`src/rtl/if_stage_pkg.sv`:
```
// Shared types and constants for the instruction-fetch stage.
// Bus widths, the reset fetch address and the fetch FSM state encodings.
package if_stage_pkg;

    localparam int unsigned INST_W = 32;
    localparam int unsigned ADDR_W = 32;

    typedef logic [INST_W-1:0] inst_t;
    typedef logic [ADDR_W-1:0] addr_t;

    localparam addr_t RESET_PC_DEFAULT = 32'h0000_0000;

    typedef enum logic [1:0] {
        S_REQ  = 2'd0,
        S_WAIT = 2'd1,
        S_HOLD = 2'd2
    } if_state_e;

    function automatic addr_t word_align(input addr_t a);
        return {a[ADDR_W-1:2], 2'b00};
    endfunction

endpackage

```
`src/rtl/if_pc_reg.sv`:
```
// Program counter: loads RESET_PC on reset, steps +4 on an accepted fetch, redirect wins.
// One-cycle update latency; no handshake of its own.
module if_pc_reg
    import if_stage_pkg::*;
#(
    parameter addr_t RESET_PC = RESET_PC_DEFAULT
) (
    input  logic  clk,
    input  logic  rst_n,
    input  logic  advance_i,
    input  logic  redirect_i,
    input  addr_t target_i,
    output addr_t pc_o
);

    addr_t pc_q;
    addr_t pc_d;

    always_comb begin
        pc_d = pc_q;
        if (redirect_i) begin
            pc_d = word_align(target_i);
        end else if (advance_i) begin
            pc_d = pc_q + 32'd4;
        end
    end

    always_ff @(posedge clk or negedge rst_n) begin
        if (!rst_n) begin
            pc_q <= RESET_PC;
        end else begin
            pc_q <= pc_d;
        end
    end

    assign pc_o = pc_q;

endmodule

```
`src/rtl/if_stage.sv`:
```
// MIPS instruction fetch: one outstanding imem request, output slot plus one-entry hold buffer.
// Latency gnt->if_valid = mem latency + 1; id_ready low parks a response in hold and stops fetching.
module if_stage
    import if_stage_pkg::*;
#(
    parameter addr_t RESET_PC = RESET_PC_DEFAULT
) (
    input  logic  clk,
    input  logic  rst_n,
    output logic  imem_req,
    output addr_t imem_addr,
    input  logic  imem_gnt,
    input  logic  imem_rvalid,
    input  inst_t imem_rdata,
    input  logic  br_taken,
    input  addr_t br_target,
    output logic  if_valid,
    input  logic  id_ready,
    output inst_t inst,
    output addr_t if_pc
);

    if_state_e state_q, state_d;
    logic      req_q;
    addr_t     pc_q;
    addr_t     fetch_pc_q;
    logic      discard_q;
    logic      hold_valid_q;
    inst_t     hold_inst_q;
    addr_t     hold_pc_q;
    logic      if_valid_q;
    inst_t     inst_q;
    addr_t     if_pc_q;

    logic accept;
    logic slot_free;
    logic resp_ok;
    logic deliver_new;
    logic capture;
    logic drain;

    // req_q mirrors state==S_REQ but is held low through reset, so gnt is only honoured when requested.
    assign accept      = req_q & imem_gnt;
    assign slot_free   = ~if_valid_q | id_ready;
    assign resp_ok     = (state_q == S_WAIT) & imem_rvalid & ~discard_q & ~br_taken;
    assign deliver_new = resp_ok & slot_free;
    assign capture     = resp_ok & ~slot_free;
    assign drain       = hold_valid_q & id_ready & ~br_taken;

    if_pc_reg #(
        .RESET_PC (RESET_PC)
    ) u_pc (
        .clk        (clk),
        .rst_n      (rst_n),
        .advance_i  (accept),
        .redirect_i (br_taken),
        .target_i   (br_target),
        .pc_o       (pc_q)
    );

    always_comb begin
        state_d = state_q;
        case (state_q)
            S_REQ:  if (accept) state_d = S_WAIT;
            S_WAIT: if (imem_rvalid) state_d = capture ? S_HOLD : S_REQ;
            S_HOLD: if (id_ready || br_taken) state_d = S_REQ;
            default: state_d = S_REQ;
        endcase
    end

    always_ff @(posedge clk or negedge rst_n) begin
        if (!rst_n) begin
            state_q      <= S_REQ;
            req_q        <= 1'b0;
            fetch_pc_q   <= '0;
            discard_q    <= 1'b0;
            hold_valid_q <= 1'b0;
            hold_inst_q  <= '0;
            hold_pc_q    <= '0;
            if_valid_q   <= 1'b0;
            inst_q       <= '0;
            if_pc_q      <= '0;
        end else begin
            state_q <= state_d;
            req_q   <= (state_d == S_REQ);

            if (accept) fetch_pc_q <= pc_q;

            // A redirect with a fetch in flight marks its eventual response as wrong-path.
            case (state_q)
                S_REQ: begin
                    if (accept) discard_q <= br_taken;
                end
                S_WAIT: begin
                    if (imem_rvalid)   discard_q <= 1'b0;
                    else if (br_taken) discard_q <= 1'b1;
                end
                default: discard_q <= 1'b0;
            endcase

            if (if_valid_q && id_ready) if_valid_q <= 1'b0;

            if (deliver_new) begin
                if_valid_q <= 1'b1;
                inst_q     <= imem_rdata;
                if_pc_q    <= fetch_pc_q;
            end

            if (capture) begin
                hold_valid_q <= 1'b1;
                hold_inst_q  <= imem_rdata;
                hold_pc_q    <= fetch_pc_q;
            end

            if (drain) begin
                if_valid_q   <= 1'b1;
                inst_q       <= hold_inst_q;
                if_pc_q      <= hold_pc_q;
                hold_valid_q <= 1'b0;
            end

            if (br_taken) begin
                if_valid_q   <= 1'b0;
                hold_valid_q <= 1'b0;
            end
        end
    end

    assign imem_req  = req_q;
    assign imem_addr = pc_q;
    assign if_valid  = if_valid_q;
    assign inst      = inst_q;
    assign if_pc     = if_pc_q;

endmodule
```
`config.mk`:
```
export PLATFORM = asap7
export DESIGN_NAME = if_stage
export DESIGN_NICKNAME = d
export VERILOG_FILES = /design/src/rtl/if_stage_pkg.sv /design/src/rtl/if_pc_reg.sv /design/src/rtl/if_stage.sv
export SDC_FILE = /design/constraint.sdc
export NUM_CORES = 1
export LEC_CHECK = 0
export ABC_AREA = 1
export BUFFER_PORTS_ARGS = -buffer_cell BUFx3_ASAP7_75t_R
export CAP_MARGIN = 20
export CORE_MARGIN = 0.75
export CORE_UTILIZATION = 60
export CORNER = WC
export CTS_CLUSTER_DIAMETER = 8
export DETAILED_ROUTE_END_ITERATION = 7
export GPL_TIMING_DRIVEN = 0
export PLACE_DENSITY_LB_ADDON = 0.1
export SLEW_MARGIN = 30
export SYNTH_ARGS = -nofsm -noshare
export SYNTH_HDL_FRONTEND = slang
export SYNTH_HIERARCHICAL = 1
export SYNTH_MINIMUM_KEEP_SIZE = 0
export SYNTH_SLANG_ARGS = --single-unit
```
`constraint.sdc`:
```
# times in ps, capacitances in fF
create_clock -name clk -period 513 [get_ports clk]
set_clock_uncertainty 15 [all_clocks]
set_input_delay 76.95 -clock clk [delete_from_list [all_inputs] [get_ports clk]]
set_output_delay 76.95 -clock clk [all_outputs]
set_load 5 [all_outputs]
```
== Yosys cells after proc, flatten, opt, wreduce, memory -nomap -nowiden ==
Cells that the tools add are included.
Word-level totals
  input port bits: 70
  logic and storage cells: 60
  register bits: 198
  output and inout port bits: 98
Operators by class
  eq/ne operators: 4
  multiplexer cells: 22
  reduce and logical (&&, ||, !) cells: 9
  bitwise gates (word level): 13
  add/subtract/negate cells: 1
Operator list (count)
  $mux W32: 6
  $add A32 B3 Y32 const B: 1
  $mux W1: 10
  $and A1 B1 Y1: 8
  $mux W2: 4
  $pmux W2 S3: 1
  $logic_not A2 Y1: 2
  $not A1 Y1: 4
  $reduce_bool A2 Y1: 2
  $reduce_bool A4 Y1: 1
  $ne A3 B3 Y1 const B: 1
  $reduce_bool A3 Y1: 1
  $eq A2 B1 Y1 const B: 1
  $eq A2 B2 Y1 const B: 1
  $ne A2 B2 Y1 const B: 1
  $pmux W1 S2: 1
  $reduce_and A2 Y1: 1
  $logic_and A1 B1 Y1: 1
  $logic_or A1 B1 Y1: 1
  $or A1 B1 Y1: 1

== Longest topological paths before layout ==
Gate-level depths: netlist (run 1).
  word-level depth: 9
  mapped depth: 9
  gate-level depth less buffers: 8

== Modules after synthesis ==
Netlist (run 1), hierarchy kept.
Modules (own cells, without submodules)
  if_stage: sequential area each 62.927 µm², instances 1, cells each 1011, area each 144.327 µm²
  if_pc_reg: sequential area each 11.372 µm², instances 1, cells each 267, area each 34.482 µm²

== Worst setup path before layout (run 1) ==
OpenSTA, ideal clock, no wires.
  kind: flip-flop to flip-flop
  start point: register req_q, in the netlist imem_req
  end point: register u_pc.pc_q[19], in the netlist u_pc/pc_o[19]
  path buffers: 2
  data arrival time: 375.1 ps
  required time: 460.6 ps
  period minus slack after synthesis: 427.5 ps
  path slack: 85.5 ps
  stages on the path, launching flop included: 10
  library setup time: 37.4 ps
  path through: DFFASRHQNx1 > INVx2 > NAND2x1 > INVx2 > INVx1 > NOR2x1 > BUFx2 > BUFx3 > OAI21x1 > OAI21x1
Between the ends
  cells in the longest elaborated chain, start to end: 2
RTL lines
  start, declared: RTL line if_stage.sv:24  | logic req_q;
  start signal, assigned: RTL line if_stage.sv:85  | req_q <= (state_d == S_REQ);
  $and A1 B1 Y1: RTL line if_stage.sv:43  | assign accept = req_q & imem_gnt;
  named net accept: RTL line if_stage.sv:35  | logic accept;
  $reduce_bool A2 Y1 (no line)
  end signal, assigned: RTL line if_pc_reg.sv:32  | pc_q <= pc_d;
  end, declared: RTL line if_pc_reg.sv:16  | addr_t pc_q;
The timed path passes the listed nets, and every way through them passes these cells.
A chain may end at the register's enable or synchronous reset.

== Final worst setup path (run 1) ==
  start point: register req_q, in the netlist imem_req
  end point: register u_pc.pc_q[23], in the netlist u_pc/pc_o[23]
The elaborated chain is that of the path after synthesis.

==> results of run 1 <==
## through the flow
stage / instance area [um^2] / utilization, % / instances / total power, mW / hold slack (ps)
final: 221 / 75.6 / 1922 / 1.61 / 5.76
after global routing: 221 / 75.6 / 1922 / 1.67 / 0.799
after CTS: 221 / 75.5 / 1921 / 1.62 / 0.183
after detailed placement: 207 / 70.6 / 1765 / 1.33 / 51.0
after global placement: 205 / 70.1 / 1762 / 1.32 / 64.5
after floorplan: 187 / - / 1473 / 1.15 / 33.7
## layer usage
layer | wire (um) | global-route usage, % | part of all wire, % | up-vias
M1 | - | - | - | 4759
M2 | 1270 | 29.8 | 36 | 6875
M3 | 1840 | 27.4 | 52 | 699
M4 | 305 | 2.46 | 8.7 | 99
M5 | 92 | 2.78 | 2.6 | 0
M6 | 0 | 0 | 0 | 0
M7 | 0 | 0 | 0 | -
## cell usage after synthesis
library cell	number	area [um^2]
OA21x2	3	0.306
INVx3	1	0.0729
TIELOx1	1	0.0437
OR3x1	1	0.0875
NOR3x1	1	0.160
OR4x1	1	0.102
AND2x2	7	0.612
NOR2x2	5	0.729
AND3x1	36	3.15
BUFx3	17	1.49
AOI22x1	17	2.48
BUFx6f	13	1.90
NAND3x1	65	10.4
BUFx2	26	1.90
BUFx4f	6	0.700
AO221x2	1	0.160
TIEHIx1	2	0.0875
AOI21x1	10	1.17
OAI21x1	158	18.4
NOR2x1	49	4.29
AO22x1	13	1.71
AO21x1	49	4.29
INVx2	10	0.583
BUFx12f	15	3.94
XOR2x2	9	1.44
AND2x4	1	0.146
NAND2x1	312	27.3
INVx1	196	8.57
NAND2x2	56	8.16
DFFASRHQNx1	196	74.3
AO21x2	1	0.102
## worst max-delay path, delay by kind of cell, from the launching register on
family / cells / cell delay, ps
buffers and inverters: 4 / 216
flip-flops: 1 / 88
AND/OR/NAND/NOR: 2 / 89
AO/OA/AOI/OAI: 2 / 50
## power breakdown
| part | total, mW | internal, mW | switching (mW) | leakage [nW] |
|---|---|---|---|---|
| sequential | 0.570 | 0.501 | 0.0682 | 452 |
| combinational | 0.769 | 0.308 | 0.459 | 1680 |
| clock | 0.275 | 0.137 | 0.137 | 101 |
| total | 1.61 | 0.947 | 0.665 | 2230 |
## final timing paths
| kind | startpoint | end | depth (start not counted) |
|---|---|---|---|
| worst min register to register | fetch_pc_q[28] | hold_pc_q[28] | 1 |
| worst max register to register | imem_req | u_pc/pc_o[23] | 8 |
| min in group asynchronous | rst_n | if_pc[7] | 5 |
| worst max-delay path | imem_req | u_pc/pc_o[23] | 8 |
| max in group asynchronous | rst_n | inst[5] | 7 |
| worst min-delay path | imem_rdata[20] | inst[20] | 6 |
## cells by family after synthesis
group           share of synthesized area [%]
xor+xnor                                0.807
compound gates                           16.0
buf+inv                                  10.7
flops                                    41.6
simple gates                             30.8
other cells                            0.0734
## final cells by class
class | count | area share [%]
multi-input combinational | 795 | 38.5
sequential | 196 | 33.6
timing repair buffer | 291 | 11.2
buffer | 77 | 4.49
inverter | 207 | 4.17
tie | 198 | 3.91
clock buffer | 21 | 1.82
tap | 126 | 1.66
clock inverter | 11 | 0.691
## repair_timing
action | in CTS | in global routing
endpoints found under the hold margin | 230 | 1
hold buffers | 124 | 1
endpoints found under the setup margin | 0 | 5
resized for setup | 0 | 1
==> flow_metrics.py, run 1 <==
metrics = {
    "timing": {
        "slew_viol_final": 0,
        "fin_crit_ps": 500,
        "min_period_over_period_pct": 97.5,
        "maxSlewHeadroom_pct": 57.4,
        "rsz0062_at_grt": "no",
        "setup_viol": 0,
        "max_freq_ghz": 2.00,
        "fin_ws_ps": 13.1,
        "worst_pin_slew_ps": 136,
        "final_hold_viol_count": 0,
        "fin_setup_tns_ps": 0,
    },
    "floorplan": {
        "num_rows": 63,
        "die_h_um": 18.8,
        "core_area_um2": 293,
        "io_pins": 168,
        "die-area_um2": 352,
        "start_util_pct": 61.0,
        "fp.dieW_um": 18.8,
    },
    "cts": {
        "cts_tree": "done",
        "clockRootBuffer": "BUFx4",
        "ctsHtreeMaxLevel": 4,
        "cts_sinks": 196,
        "clkSlewWorstSetupHoldPaths_ps": 28,
        "clk_latency_ps": 131,
        "cts_max_path_buffers": 2,
        "cts_setup_buffers": 0,
        "numCtsBuffers": 17,
    },
    "routing": {
        "totalWireLength_um": 3510,
        "ant_nets": 0,
        "drc": 0,
        "dr.pass1.iters": 4,
        "routed_via_density": 6.47,
        "vias": 12400,
        "dr.first_iter.drc_count": 251,
        "post_drt_wl_per_cell_um": 1.83,
    },
    "place": {
        "port_buffers": 163,
        "place_congestion": 0.553,
        "place_ws_ps": 18.0,
        "hpwl_um": 2590,
    },
    "worst_setup_path": {
        "cp_max_fo": 10,
        "slowest_delay_ps": 88,
        "crit_required_ps": 592,
        "cp-start-kind": "flop",
        "path_cells": "INVx2 > NAND2x1 > INVx2 > NOR2x1 > BUFx2 > BUFx2 > AOI22x1 > OAI21x1",
        "cp_data_arrival_time_ps": 579,
        "critPathKind": "flop to flop",
        "cpMaxStageDelayCell": "DFFASRHQNx1",
        "critPathCaptureType": "flop",
        "rrSetupSlack_ps": 13,
    },
    "yosys": {
        "syn-instance-count": 1278,
        "synth_seq_area_share_pct": 41.6,
        "yosys_warnings": 33,
        "avgSynthCellArea_um2": 0.140,
        "synth_cell_types": 31,
        "syn_area_um2": 179,
        "ys_ff_latch": 196,
    },
    "status": {
        "outcome": "finished clean",
    },
    "grt": {
        "grt_max_degree": 69,
        "grt_use_total_pct": 12.8,
        "grt_pass1_vias": 11900,
        "grt-ovfl-total": 0,
        "grt_pass1_wl_um": 5790,
    },
    "cells_and_area": {
        "drive_gt1_share_pct": 27.5,
        "fillers": 1460,
        "areaGrowthSynthToFinish_pct": 23.9,
        "nets": 1853,
        "num_antenna_cells": 0,
        "final_cell_mix": "312 x NAND2x1, 196 x INVx1, 196 x DFFASRHQNx1, 196 x TIEHIx1, 178 x BUFx3",
        "layout_commonest_cell": "NAND2x1",
        "multiInputGateArea_um2": 85.2,
        "seqCellArea_um2": 74.3,
    },
    "pwr": {
        "leakagePower_nw": 2230,
        "p_per_area_nw_per_um2": 7290,
        "ir_drop_uv": 5080,
    },
    "job": {
        "maxCapViolations": 0,
    },
    "min_path": {
        "hp-class": "primary input to flop",
    },
}
No activity file was read; power rests on OpenSTA's default activity.
==> inputs of run 2 (changes only) <==
- ABC_AREA: 1 -> not set
- CORE_MARGIN: 0.75 -> not set
- CORE_UTILIZATION: 60 -> 58
==> run 2 against run 1 <==
- die area decreased by 8.1%
- clock-buffer cell count down 2
- flip-flop and latch count stayed put
- largest power group unchanged
- synthesized cell count is 21% lower
- non-clock buffer count shrank 7
- final cell count down 16%
- critical endpoint is now if_pc[18]
==> flow_metrics.py, run 2 <==
metrics = {
    "cells_and_area": {
        "areaGrowthSynthToFinish_pct": 27.6,
        "fillers": 1286,
        "nets": 1550,
        "final_cell_mix": "196 x DFFASRHQNx1, 196 x TIEHIx1, 166 x BUFx2, 162 x BUFx3, 139 x INVx1",
        "drive_gt1_share_pct": 38.9,
        "num_antenna_cells": 0,
    },
    "yosys": {
        "synthTopCellsByCount": "196 x DFFASRHQNx1, 140 x INVx1, 112 x AO21x1",
        "yosysTopAreaCell": "DFFASRHQNx1",
        "synth_comb_area_leader": "compound AO/OA/AOI/OAI gates",
        "ys_ff_latch": 196,
        "syn_area_um2": 148,
        "synth-adder-area-share_pct": 0,
        "yosysMostFrequentCell": "DFFASRHQNx1",
        "async_flop_share_pct": 100,
        "synth_top_area_share_pct": 50.1,
        "avgSynthCellArea_um2": 0.147,
        "ys_top_cells_by_area": "DFFASRHQNx1 50%, AO21x1 6.6%, AND2x2 6.0%",
        "synth_seq_area_share_pct": 50.1,
        "synthSimpleGateAreaFrac_pct": 18.0,
        "syn-instance-count": 1007,
        "synth_cell_types": 35,
        "synth_compound_area_share_pct": 20.3,
        "yosys_warnings": 33,
        "synth_ff_type": "DFFASRHQNx1",
        "synth-xor-area-share_pct": 0.767,
    },
    "floorplan": {
        "fp.dieW_um": 18.0,
        "num_rows": 58,
        "io_pins": 168,
        "core_area_um2": 249,
        "die-area_um2": 323,
        "start_util_pct": 59.4,
        "die_h_um": 18.0,
    },
    "grt": {
        "grt_use_total_pct": 12.2,
        "grt_max_degree": 63,
        "grt_pass1_wl_um": 5100,
        "grt_pass1_vias": 10200,
        "grt-ovfl-total": 0,
    },
    "cts": {
        "clockRootBuffer": "BUFx4",
        "ctsHtreeMaxLevel": 4,
        "numCtsBuffers": 17,
        "clkSlewWorstSetupHoldPaths_ps": 29,
        "cts_tree": "done",
        "cts_max_path_buffers": 2,
        "cts_sinks": 196,
        "clk_latency_ps": 128,
    },
    "worst_setup_path": {
        "crit_required_ps": 612,
        "slowest_delay_ps": 97,
        "critPathCaptureType": "flop",
        "cp_common_cell": "BUFx2",
        "worst-path-buf-inv": 4,
        "cp_max_fo": 10,
        "cpMaxStageDelayCell": "DFFASRHQNx1",
        "cp_top_family": "buffers and inverters",
        "path_cells": "INVx1 > AND3x1 > BUFx2 > BUFx2 > BUFx2 > AO21x1 > OAI22x1",
        "cp_data_arrival_time_ps": 586,
        "cp-start-kind": "flop",
        "critPathKind": "flop to flop",
    },
    "timing": {
        "final_hold_viol_count": 0,
        "holdWs_ps": 8.83,
        "max_freq_ghz": 2.05,
        "slew_viol_final": 0,
        "setup_viol": 0,
        "fin_setup_tns_ps": 0,
        "worst_pin_slew_ps": 186,
        "fin_crit_ps": 487,
        "rsz0062_at_grt": "no",
        "min_period_over_period_pct": 95.0,
        "maxSlewHeadroom_pct": 41.8,
    },
    "routing": {
        "dr.pass1.iters": 4,
        "vias": 11000,
        "routed_via_density": 6.86,
        "post_drt_wl_per_cell_um": 2.01,
        "drc": 0,
        "dr.first_iter.drc_count": 244,
        "totalWireLength_um": 3240,
        "ant_nets": 0,
    },
    "status": {
        "outcome": "finished clean",
    },
    "place": {
        "place_congestion": 0.553,
        "hpwl_um": 2340,
        "port_buffers": 162,
    },
    "min_path": {
        "hp-class": "primary input to asynchronous set/reset pin",
    },
    "job": {
        "maxCapViolations": 0,
    },
    "pwr": {
        "leakagePower_nw": 1930,
        "p_int_mw": 1.04,
        "p_clk_share_pct": 16.9,
        "ir_drop_uv": 4680,
        "p_seq_share_pct": 39.6,
        "switching_share_pct": 35.6,
        "pwr-share-comb_pct": 43.5,
        "switchingPower_mw": 0.572,
        "p_per_area_nw_per_um2": 8520,
    },
}
## run 2: cell types whose count changed in the layout (fill, tap and decap cells not counted), sizes merged, moves of 22 or more
cell	previous run	this run
AND3	36	5
AOI21	10	32
OA211	0	38
OAI22	0	32
AND2	8	102
OR3	1	82
AO21	50	112
NAND3	65	0
INV	216	149
NAND2	368	8
OAI21	158	12
## run 2: worst paths after layout
check / from / endpoint / slack [ps] / cells after the start
worst max-delay path: hold_valid_q / if_pc[18] / 26 / 7
worst min-delay path: rst_n / hold_pc_q[1] / 9 / 3
worst max register to register: hold_valid_q / if_pc[18] / 26 / 7
worst min register to register: hold_pc_q[29] / if_pc[29] / 64 / 1
max in group asynchronous: rst_n / fetch_pc_q[29] / 239 / 5
min in group clk: br_target[2] / u_pc/pc_o[2] / 9 / 4
## run 2: cell type report
type,instances,area [um^2],area share (%)
plain buffers,101,9.93,5.25
clock buffers,19,3.72,1.97
clock inverters,12,2.22,1.17
inverters,141,6.23,3.29
multi-input cells,565,58.0,30.7
flip-flops and latches,196,74.3,39.3
well taps,116,3.38,1.79
tie cells,198,8.66,4.58
repair buffers,260,22.6,11.9
## run 2: worst register-to-register path, stage by stage (launching register included)
cell and delay (ps):
DFFASRHQNx1 97, INVx1 34, AND3x1 69, BUFx2 67
BUFx2 66, BUFx2 68, AO21x1 41, OAI22x1 19
## run 2: kinds of logic (layout without fill, tap and decap cells)
kind of cell    after synthesis  after routing
other cells                   3            198
xor+xnor                      7              7
buf+inv                     243            533
compound gates              265            265
simple gates                293            293
flops                       196            196
## run 2: metrics by stage
stage          cells  cell area [um^2]  setup WS [ps]  util (%)  total power, mW
4_1_cts         1604               189           1.28      75.7             1.61
6_report        1608               189           25.9      75.8             1.61
3_3_place_gp    1480               175           2.42      70.1             1.32
3_5_place_dp    1483               176          0.399      70.7             1.33
2_1_floorplan   1202               157          0.485         -             1.16
5_1_grt         1608               189           15.6      75.8             1.66
## run 2: repair_timing
item	in CTS	in global routing
resized for setup	0	2
setup endpoints to repair	2	7
hold buffers	89	4
setup buffers	1	1
hold endpoints to repair	134	4
pin swaps	1	1
## run 2: power groups by stage
stage               Clock, mW  Sequential [mW]  Combinational (mW)
floorplan                   0            0.630               0.530
finish                  0.272            0.638               0.700
CTS                     0.273            0.638               0.700
global placement            0            0.645               0.678
global route            0.284            0.646               0.728
detailed placement          0            0.646               0.687
## run 2: per-layer routing
layer / global-route usage, % / up-vias / routed length (um)
M7: 0 / - / 0
M6: 0 / 0 / 0
M5: 3.52 / 0 / 112
M4: 3.08 / 117 / 351
M3: 25.4 / 784 / 1640
M2: 28.1 / 6073 / 1130
M1: - / 4054 / -
==> inputs of run 3 (changes only) <==
- ABC_AREA: not set -> 1
- BUFFER_PORTS_ARGS: -buffer_cell BUFx3_ASAP7_75t_R -> -buffer_cell BUFx4_ASAP7_75t_R
- CORE_MARGIN: not set -> 1.2
- CORE_UTILIZATION: 58 -> 60
==> run 3 against run 2 <==
- largest power group unchanged
- global-route usage is 0.96 points lower
- power increased by 1.6%
- critical endpoint is now u_pc/pc_o[28]
- highest routed layer unchanged
- routed wire length grew 8.7%
- clock power up 4%
- worst hold slack lost 5.3 ps
- final area grew 18%
- first-iteration DRC count fell by 8.2%
- critical path type unchanged
- non-clock buffer count shrank 13
==> flow_metrics.py, run 3 (synthesis results as in run 1) <==
metrics = {
    "routing": {
        "wl_m3_um": 1840,
        "m2_length_um": 1280,
        "routed-wl-m4_um": 304,
        "routed_via_density": 6.38,
        "dr.pass1.iters": 4,
        "drc": 0,
        "post_drt_wl_per_cell_um": 1.85,
        "dr.first_iter.drc_count": 224,
        "totalWireLength_um": 3520,
        "ant_nets": 0,
        "vias": 12100,
    },
    "worst_setup_path": {
        "slowest_delay_ps": 94,
        "cp_max_fo": 10,
        "crit_required_ps": 593,
        "critPathCaptureType": "flop",
        "cp_data_arrival_time_ps": 574,
        "critPathKind": "flop to flop",
        "cp-start-kind": "flop",
        "cpMaxStageDelayCell": "DFFASRHQNx1",
        "path_cells": "INVx2 > NAND2x1 > INVx2 > INVx1 > NOR2x1 > BUFx2 > BUFx4f > OAI21x1 > OAI21x1",
    },
    "cts": {
        "clk_latency_ps": 129,
        "clockRootBuffer": "BUFx4",
        "cts_setup_buffers": 0,
        "clkSlewWorstSetupHoldPaths_ps": 28,
        "cts_sinks": 196,
        "ctsHtreeMaxLevel": 4,
        "cts_max_path_buffers": 2,
        "cts_tree": "done",
        "numCtsBuffers": 17,
    },
    "cells_and_area": {
        "fillers": 1426,
        "drive_gt1_share_pct": 26.7,
        "nets": 1833,
        "final_area_um2": 223,
        "areaGrowthSynthToFinish_pct": 24.6,
        "num_antenna_cells": 0,
        "multiInputGateArea_um2": 85.2,
        "final_cell_mix": "312 x NAND2x1, 196 x INVx1, 196 x DFFASRHQNx1, 196 x TIEHIx1, 163 x BUFx4",
        "layout_commonest_cell": "NAND2x1",
        "seqCellArea_um2": 74.3,
    },
    "pwr": {
        "pwr-share-comb_pct": 48.0,
        "ir_drop_uv": 4520,
        "p_per_area_nw_per_um2": 7340,
        "switchingPower_mw": 0.667,
        "total_power_mw": 1.64,
        "p_int_mw": 0.967,
        "leakagePower_nw": 2270,
        "p_seq_share_pct": 34.8,
        "p_clk_share_pct": 17.2,
        "switching_share_pct": 40.8,
    },
    "timing": {
        "rsz0062_at_grt": "no",
        "fin_setup_tns_ps": 0,
        "worst_pin_slew_ps": 142,
        "setup_viol": 0,
        "maxSlewHeadroom_pct": 55.8,
        "fin_crit_ps": 494,
        "max_freq_ghz": 2.03,
        "final_hold_viol_count": 0,
        "slew_viol_final": 0,
        "min_period_over_period_pct": 96.2,
    },
    "floorplan": {
        "fp.dieW_um": 19.7,
        "core_area_um2": 292,
        "num_rows": 63,
        "die-area_um2": 387,
        "io_pins": 168,
        "start_util_pct": 61.2,
        "die_h_um": 19.7,
    },
    "grt": {
        "grt_max_degree": 65,
        "grt_pass1_wl_um": 5710,
        "grt-ovfl-total": 0,
        "grt_pass1_vias": 11500,
        "grt_use_total_pct": 11.3,
    },
    "job": {
        "maxCapViolations": 0,
    },
    "place": {
        "port_buffers": 163,
        "place_area_um2": 209,
        "place_congestion": 0.533,
        "hpwl_um": 2670,
    },
    "status": {
        "outcome": "finished clean",
    },
    "min_path": {
        "hp-class": "primary input to flop",
    },
}
run 3: final cells by class:
cell class / count / share of cell area [%]
buffer: 77 / 4.46
clock buffer: 20 / 1.79
clock inverter: 12 / 0.871
inverter: 207 / 4.14
multi-input combinational: 795 / 38.3
sequential: 196 / 33.4
tap: 126 / 1.65
tie: 198 / 3.89
timing repair buffer: 271 / 11.6
run 3: worst max-delay path, delay by kind of cell, from the launching register on:
kind | cells | cell delay, ps
AND/OR/NAND/NOR | 2 | 72
buffers and inverters | 5 | 221
AO/OA/AOI/OAI | 2 | 51
flip-flops | 1 | 94
run 3: power groups by stage:
stage               logic, mW  registers [mW]  clock network, mW
floorplan               0.582           0.570                  0
global placement        0.766           0.576                  0
detailed placement      0.775           0.578                  0
CTS                     0.787           0.570              0.283
global route            0.823           0.576              0.294
finish                  0.785           0.569              0.282
run 3: timing repair:
item | in CTS | in global routing
gates resized for setup | 0 | 1
hold endpoints to repair | 172 | 22
setup endpoints to repair | 0 | 6
hold buffers | 84 | 21
run 3: final timing paths:
| path | from | endpoint | slack (ps) | cells past startpoint |
|---|---|---|---|---|
| setup / recovery | imem_req | u_pc/pc_o[28] | 19 | 9 |
| hold / removal | imem_rdata[16] | hold_inst_q[16] | 3 | 4 |
| setup reg to reg | imem_req | u_pc/pc_o[28] | 19 | 9 |
| hold reg to reg | fetch_pc_q[21] | hold_pc_q[21] | 57 | 1 |
| max in group asynchronous | rst_n | fetch_pc_q[8] | 166 | 7 |
| min in group asynchronous | rst_n | if_pc[25] | 22 | 4 |
run 3: stage by stage:
| stage | cells | utilization, % | setup slack [ps] | hold slack [ps] |
|---|---|---|---|---|
| after floorplan | 1473 | - | 85.5 | 33.7 |
| after global placement | 1762 | 71.1 | 22.4 | 64.4 |
| after detailed placement | 1765 | 71.6 | 20.2 | 55.8 |
| after CTS | 1881 | 75.7 | 15.0 | 0.488 |
| after global routing | 1902 | 76.3 | 4.13 | 0.0190 |
| final | 1902 | 76.3 | 19.3 | 3.50 |
run 3: layer usage:
layer,share of wire (%),vias to the layer above,track usage [%]
M1,-,4719,-
M2,36,6709,25.8
M3,52,609,24.2
M4,8.6,97,2.49
M5,2.5,0,2.27
M6,0,0,0
M7,0,-,0
